`config.mk`:
```
export PLATFORM = asap7
export DESIGN_NAME = mesh_outport_arb_mux_flat
export DESIGN_NICKNAME = d
export VERILOG_FILES = /design/src/rtl/mesh_outport_arb_mux_pkg.sv /design/src/rtl/mesh_outport_arb_mux_if.sv /design/src/rtl/mesh_outport_arb_mux_rr_pick.sv /design/src/rtl/mesh_outport_arb_mux.sv /design/src/flat_wrapper.sv
export SDC_FILE = /design/constraint.sdc
export NUM_CORES = 1
export LEC_CHECK = 0
export BUFFER_PORTS_ARGS = -buffer_cell BUFx3_ASAP7_75t_R
export CORE_UTILIZATION = 45
export CORNER = BC
export CTS_CLUSTER_SIZE = 24
export DETAILED_ROUTE_END_ITERATION = 6
export PLACE_DENSITY = 0.8
export SETUP_SLACK_MARGIN = 10.0
export SLEW_MARGIN = 30
export SYNTH_ARGS = -nofsm -noshare
export SYNTH_HDL_FRONTEND = slang
export SYNTH_SLANG_ARGS = --single-unit
```
`constraint.sdc`:
```
# times in ps, capacitances in fF
create_clock -name clk -period 580 [get_ports clk]
set_input_delay 116 -clock clk [delete_from_list [all_inputs] [get_ports clk]]
set_output_delay 116 -clock clk [all_outputs]
set_load 2 [all_outputs]
```
`src/rtl/mesh_outport_arb_mux_pkg.sv`:
```
// Shared types and helpers for the mesh output-port arbiter.
package mesh_arb_pkg;

  typedef enum logic {
    IDLE,
    LOCKED
  } arb_state_t;

  // Pointer increment that wraps explicitly at p, so non-power-of-two P is safe.
  function automatic int unsigned rr_next(input int unsigned ptr, input int unsigned p);
    return (ptr + 1 >= p) ? 0 : ptr + 1;
  endfunction

endpackage

```
`src/rtl/mesh_outport_arb_mux_if.sv`:
```
// Flit bus between the input buffers, the output-port mux and the downstream link.
interface mesh_outport_arb_mux_if #(
  parameter int unsigned N = 64,
  parameter int unsigned P = 8,
  localparam int unsigned SW = $clog2(P)
);
  logic [P*N-1:0] i_data;
  logic [P-1:0]   i_valid;
  logic [P-1:0]   i_tail;
  logic [P-1:0]   o_ready;
  logic [N-1:0]   o_data;
  logic           o_valid;
  logic           o_tail;
  logic           i_ready;
  logic [SW-1:0]  o_sel;

  modport master (
    output i_data, i_valid, i_tail, i_ready,
    input  o_ready, o_data, o_valid, o_tail, o_sel
  );

  modport slave (
    input  i_data, i_valid, i_tail, i_ready,
    output o_ready, o_data, o_valid, o_tail, o_sel
  );
endinterface

```
`src/rtl/mesh_outport_arb_mux_rr_pick.sv`:
```
// Combinational round-robin picker: first set request at or after ptr, wrapping at P.
module rr_pick #(
  parameter int unsigned P = 8,
  localparam int unsigned SW = $clog2(P)
) (
  input  logic [P-1:0]  req_i,
  input  logic [SW-1:0] ptr_i,
  output logic [P-1:0]  gnt_o,
  output logic [SW-1:0] idx_o,
  output logic          any_o
);

  always_comb begin : pick
    int unsigned   base;
    int unsigned   k;
    logic [SW-1:0] kk;
    gnt_o = '0;
    idx_o = '0;
    any_o = 1'b0;
    k     = 0;
    kk    = '0;
    base  = (32'(ptr_i) < P) ? 32'(ptr_i) : 0;
    for (int unsigned i = 0; i < P; i++) begin
      k = base + i;
      if (k >= P) k = k - P;
      kk = SW'(k);
      if (!any_o && req_i[kk]) begin
        any_o     = 1'b1;
        idx_o     = kk;
        gnt_o[kk] = 1'b1;
      end
    end
  end

endmodule

```
`src/rtl/mesh_outport_arb_mux.sv`:
```
// P:1 flit mux for one router output port: round-robin grant, head-to-tail lock,
// valid/ready flow control and a registered output stage.
module mesh_outport_arb_mux
  import mesh_arb_pkg::*;
#(
  parameter int unsigned N = 64,
  parameter int unsigned P = 8,
  localparam int unsigned SW = $clog2(P)
) (
  input logic                  clk,
  input logic                  reset_n,
  mesh_outport_arb_mux_if.slave bus
);

  arb_state_t    state_q, state_d;
  logic [SW-1:0] ptr_q, ptr_d;
  logic [SW-1:0] lock_q, lock_d;
  logic [N-1:0]  data_q;
  logic          valid_q;
  logic          tail_q;

  logic          load;
  logic          acc;
  logic [SW-1:0] acc_idx;
  logic [SW-1:0] sel;
  logic [P-1:0]  ready;

  logic [P-1:0]  pick_gnt;
  logic [SW-1:0] pick_idx;
  logic          pick_any;

  rr_pick #(.P(P)) u_pick (
    .req_i (bus.i_valid),
    .ptr_i (ptr_q),
    .gnt_o (pick_gnt),
    .idx_o (pick_idx),
    .any_o (pick_any)
  );

  assign load = !valid_q || bus.i_ready;

  always_comb begin
    state_d = state_q;
    ptr_d   = ptr_q;
    lock_d  = lock_q;
    acc     = 1'b0;
    acc_idx = '0;
    sel     = '0;
    ready   = '0;
    unique case (state_q)
      IDLE: begin
        sel = pick_any ? pick_idx : ptr_q;
        if (pick_any && load) begin
          acc     = 1'b1;
          acc_idx = pick_idx;
          ready   = pick_gnt;
          if (bus.i_tail[pick_idx]) begin
            ptr_d = SW'(rr_next(32'(pick_idx), P));
          end else begin
            state_d = LOCKED;
            lock_d  = pick_idx;
          end
        end
      end
      LOCKED: begin
        sel = lock_q;
        if (bus.i_valid[lock_q] && load) begin
          acc            = 1'b1;
          acc_idx        = lock_q;
          ready[lock_q]  = 1'b1;
          if (bus.i_tail[lock_q]) begin
            state_d = IDLE;
            ptr_d   = SW'(rr_next(32'(lock_q), P));
          end
        end
      end
      default: state_d = IDLE;
    endcase
  end

  // Reset gates the combinational outputs so nothing is granted while held in reset.
  assign bus.o_ready = reset_n ? ready : '0;
  assign bus.o_sel   = reset_n ? sel : '0;
  assign bus.o_data  = data_q;
  assign bus.o_valid = valid_q;
  assign bus.o_tail  = tail_q;

  always_ff @(posedge clk or negedge reset_n) begin
    if (!reset_n) begin
      state_q <= IDLE;
      ptr_q   <= '0;
      lock_q  <= '0;
      data_q  <= '0;
      tail_q  <= 1'b0;
      valid_q <= 1'b0;
    end else begin
      state_q <= state_d;
      ptr_q   <= ptr_d;
      lock_q  <= lock_d;
      if (acc) begin
        data_q  <= bus.i_data[32'(acc_idx)*N +: N];
        tail_q  <= bus.i_tail[acc_idx];
        valid_q <= 1'b1;
      end else if (bus.i_ready) begin
        valid_q <= 1'b0;
      end
    end
  end

endmodule

```
`src/flat_wrapper.sv`:
```
// flat-port wrapper written by rule: the top's interface ports become plain ports
module mesh_outport_arb_mux_flat import mesh_arb_pkg::*;
#(
  parameter int unsigned N = 64,
  parameter int unsigned P = 8,
  localparam int unsigned SW = $clog2(P)
)
  (clk, reset_n, bus_i_data, bus_i_valid, bus_i_tail, bus_i_ready, bus_o_ready, bus_o_data, bus_o_valid, bus_o_tail, bus_o_sel);
  mesh_outport_arb_mux_if #(.N(N), .P(P)) bus_i ();
  input logic clk;
  input logic reset_n;
  input wire logic [$bits(bus_i.i_data)-1:0] bus_i_data;
  input wire logic [$bits(bus_i.i_valid)-1:0] bus_i_valid;
  input wire logic [$bits(bus_i.i_tail)-1:0] bus_i_tail;
  input wire logic [$bits(bus_i.i_ready)-1:0] bus_i_ready;
  output wire logic [$bits(bus_i.o_ready)-1:0] bus_o_ready;
  output wire logic [$bits(bus_i.o_data)-1:0] bus_o_data;
  output wire logic [$bits(bus_i.o_valid)-1:0] bus_o_valid;
  output wire logic [$bits(bus_i.o_tail)-1:0] bus_o_tail;
  output wire logic [$bits(bus_i.o_sel)-1:0] bus_o_sel;
  assign bus_i.i_data = bus_i_data;
  assign bus_i.i_valid = bus_i_valid;
  assign bus_i.i_tail = bus_i_tail;
  assign bus_i.i_ready = bus_i_ready;
  assign bus_o_ready = bus_i.o_ready;
  assign bus_o_data = bus_i.o_data;
  assign bus_o_valid = bus_i.o_valid;
  assign bus_o_tail = bus_i.o_tail;
  assign bus_o_sel = bus_i.o_sel;
  mesh_outport_arb_mux #(.N(N), .P(P)) u_core (.clk(clk), .reset_n(reset_n), .bus(bus_i));
endmodule
```
==> reports/metrics.yaml <==
status:
  status: "completed"
floorplanning:
  die_w_um: 21.1
  core.rowCount: 70
  start_util_pct: 45.6
  coreArea_um2: 359
  die_y_um: 21.1
  die-area_um2: 444
  ioPinCount: 608
final_layout:
  drive_above_1_share_pct: 57.6
  layout.nets: 2571
  layout-area-overhead-vs-synth_pct: 32.4
  fin_area_um2: 217
  diodes: 0
  fill_cells: 2022
logic_synthesis:
  syn_area_per_cell_um2: 0.110
  ys_types: 45
  synthCells: 1484
  yosys.area_share.simple_pct: 19.5
  synth-main-ff-cell: "DFFASRHQNx1"
  async_flop_share_pct: 100
  yosysWarnings: 1
  synth_compound_area_share_pct: 51.6
  yosys_register_bits: 73
  syn-cell-area_um2: 164
  synth-xor-area-share_pct: 0.979
  synth_comb_area_leader: "compound AO/OA/AOI/OAI gates"
  synthAdderAreaFrac_pct: 0
  synth-seq-area-share_pct: 16.9
timing:
  drv_slew: 0
  min_period_ps: 556
  relSlewSlack_pct: 23.3
  worstMarginPinSlew_ps: 245
  hold_viol_final: 0
  grt_setup_unrepaired: "no"
  finalWorstSetupSlack_ps: 24.2
  finalSetupViolCount: 0
  final.setup_skew_ps: 5.05
  post-route-period-util_pct: 95.8
  max_freq_mhz: 1800
  fin_tns_setup_ps: 0
worst_hold_path:
  hp-start: "u_core.bus.o_tail"
  hold_class: "register to register"
routing:
  viasPerCell: 8.63
  drcViolationCount: 0
  detail-route-antenna-nets: 0
  wl_per_cell_um: 3.20
  via_count: 18850
  wl_um: 6990
  drt_pre_antenna_iters: 4
  drt_iter0_drc: 679
clock_tree:
  cts_tree: "done"
  cts_sinks: 73
  root_buffer: "BUFx4"
  insertion_delay_ps: 49
  clock_path_buffers: 2
  cts.htree.levels: 3
  cts_buffers: 9
  clk_pin_slew_worst_paths_ps: 20
run:
  drv_cap: 0
place:
  post-dp-hpwl_um: 5280
  port_buffers: 607
  gp_congestion: 0.675
  post-place-ws_ps: 48.6
  dpl_cell_area_um2: 214
critical_path:
  path_max_fanout: 26
  cp.required_ps: 464
  worstSetupStartpointType: "register"
  crit_arrival_ps: 440
  startpoint: "u_core.ptr_q[0]"
  worstSetupEndpointType: "output pin"
  r2r_start: "u_core.ptr_q[0]"
  r2r_slack_ps: 51
  worstSetupPathType: "register to output pin"
global_routing:
  grt_max_degree: 87
  grt_pass1_vias: 16363
  grt_usage_pct: 17.9
  grt_pass1_wl_um: 9780
  globalRoute.totalOverflow: 0
[synth_stat cells (3+ instances only)]
library cell,instances,area (um2)
OA21x2,347,35.4
AO21x1,221,19.3
AND3x1,149,13.0
BUFx2,132,9.62
OA211x2,88,10.3
INVx1,87,3.81
OR3x1,84,7.35
AO221x1,73,10.6
DFFASRHQNx1,73,27.7
AND2x2,39,3.41
BUFx3,29,2.54
NAND2x1,27,2.36
BUFx6f,11,1.60
AO32x1,10,1.17
AOI22x1,10,1.46
NOR2x1,10,0.875
OAI21x1,10,1.17
AND4x1,9,0.919
XNOR2x2,8,1.28
OR2x2,6,0.525
OR4x1,6,0.612
AOI21x1,5,0.583
AOI221x1,5,1.02
NAND3x1,5,0.802
NOR3x1,5,0.802
AO211x2,3,0.700
AOI211x1,3,0.525
NAND2x2,3,0.437
[flip-flops by register name, summed over array words and instances, names as in the netlist]
name,cells
u_core.state_q,1
u_core.bus.o_tail,1
u_core.ptr_q,3
u_core.bus.o_data,64
u_core.bus.o_valid,1
u_core.lock_q,3
[per-layer routing]
layer	wire [um]	share of wire, %	GRT usage, %	vias to the layer above
M1	-	-	-	6606
M5	590	8.4	7.80	4
M4	1310	19	8.40	487
M7	1	0.014	0	-
M6	5	0.071	0.129	4
M3	3060	44	33.6	2148
M2	2020	29	38.4	9601
[path summary, 6_finish.rpt]
| check | end | depth (start not counted) |
|---|---|---|
| worst max-delay path | bus_o_ready[7] | 12 |
| worst min-delay path | u_core.bus.o_tail | 1 |
| worst max register to register | u_core.bus.o_data[46] | 12 |
| worst min register to register | u_core.bus.o_tail | 1 |
| max in group asynchronous | u_core.bus.o_data[1] | 3 |
| min in group asynchronous | u_core.bus.o_data[14] | 1 |
[stage by stage]
step                      hold slack (ps)  util (%)  instances
final                                39.7      60.4       2185
after global placement               38.3      59.6       2164
after CTS                            39.9      60.2       2180
after floorplan                      37.0         -       1556
after global routing                 41.4      60.4       2185
after detailed placement             39.8      59.6       2164
[kinds of logic (layout without fill, tap and decap cells)]
group | Yosys count | after routing
compound gates | 788 | 788
xor+xnor | 10 | 10
buf+inv | 263 | 752
flops | 73 | 73
other cells | 1 | 73
simple gates | 349 | 349
[critical path, stage by stage, from the launching register on]
cell and delay (ps):
DFFASRHQNx1 54, BUFx3 34, NAND2x1 24, XNOR2x2 26, OR3x1 32, AND3x1 34
AND4x2 38, AOI211x1 33, NAND3x1 37, AND2x2 21, AO32x1 18, AND2x2 15
BUFx3 13
[final cells by class]
class	instances	area, um2	area share [%]
Inverter	89	3.92	1.81
Tie cell	73	3.19	1.47
Clock inverter	2	0.175	0.0807
Tap cell	140	4.08	1.88
Clock buffer	14	1.97	0.908
Timing Repair Buffer	647	57.7	26.6
Sequential cell	73	27.7	12.8
Multi-Input combinational cell	1147	118	54.5
[cell usage in the layout (no fill, tap or decap), types with 5 or more instances in the layout]
cell         synthesis  layout
AO32x1              10      10
OA21x2             347     347
AOI21x1              5       5
OR3x1               84      83
OA211x2             88      88
BUFx3               29     631
AND4x1               9       9
OR4x1                6       6
TIEHIx1              1      73
DFFASRHQNx1         73      73
NOR2x1              10       9
AOI221x1             5       5
XNOR2x2              8       8
AND3x1             149     149
NAND2x1             27      27
OR2x2                6       6
NAND3x1              5       5
BUFx6f              11      14
NOR3x1               5       5
OAI21x1             10      10
AOI22x1             10      10
AO21x1             221     220
BUFx4                0       9
AND2x2              39      39
AO221x1             73      73
INVx1               87      87
[timing repair]
item | in CTS | in global routing
gates resized for setup | 0 | 3
hold buffers | 0 | 0
setup buffers | 0 | 4
endpoints found under the setup margin | 0 | 2
Power is left out: the tool's default activity adds up to more than one toggle a clock period on the data nets, which glitch-free logic cannot reach.
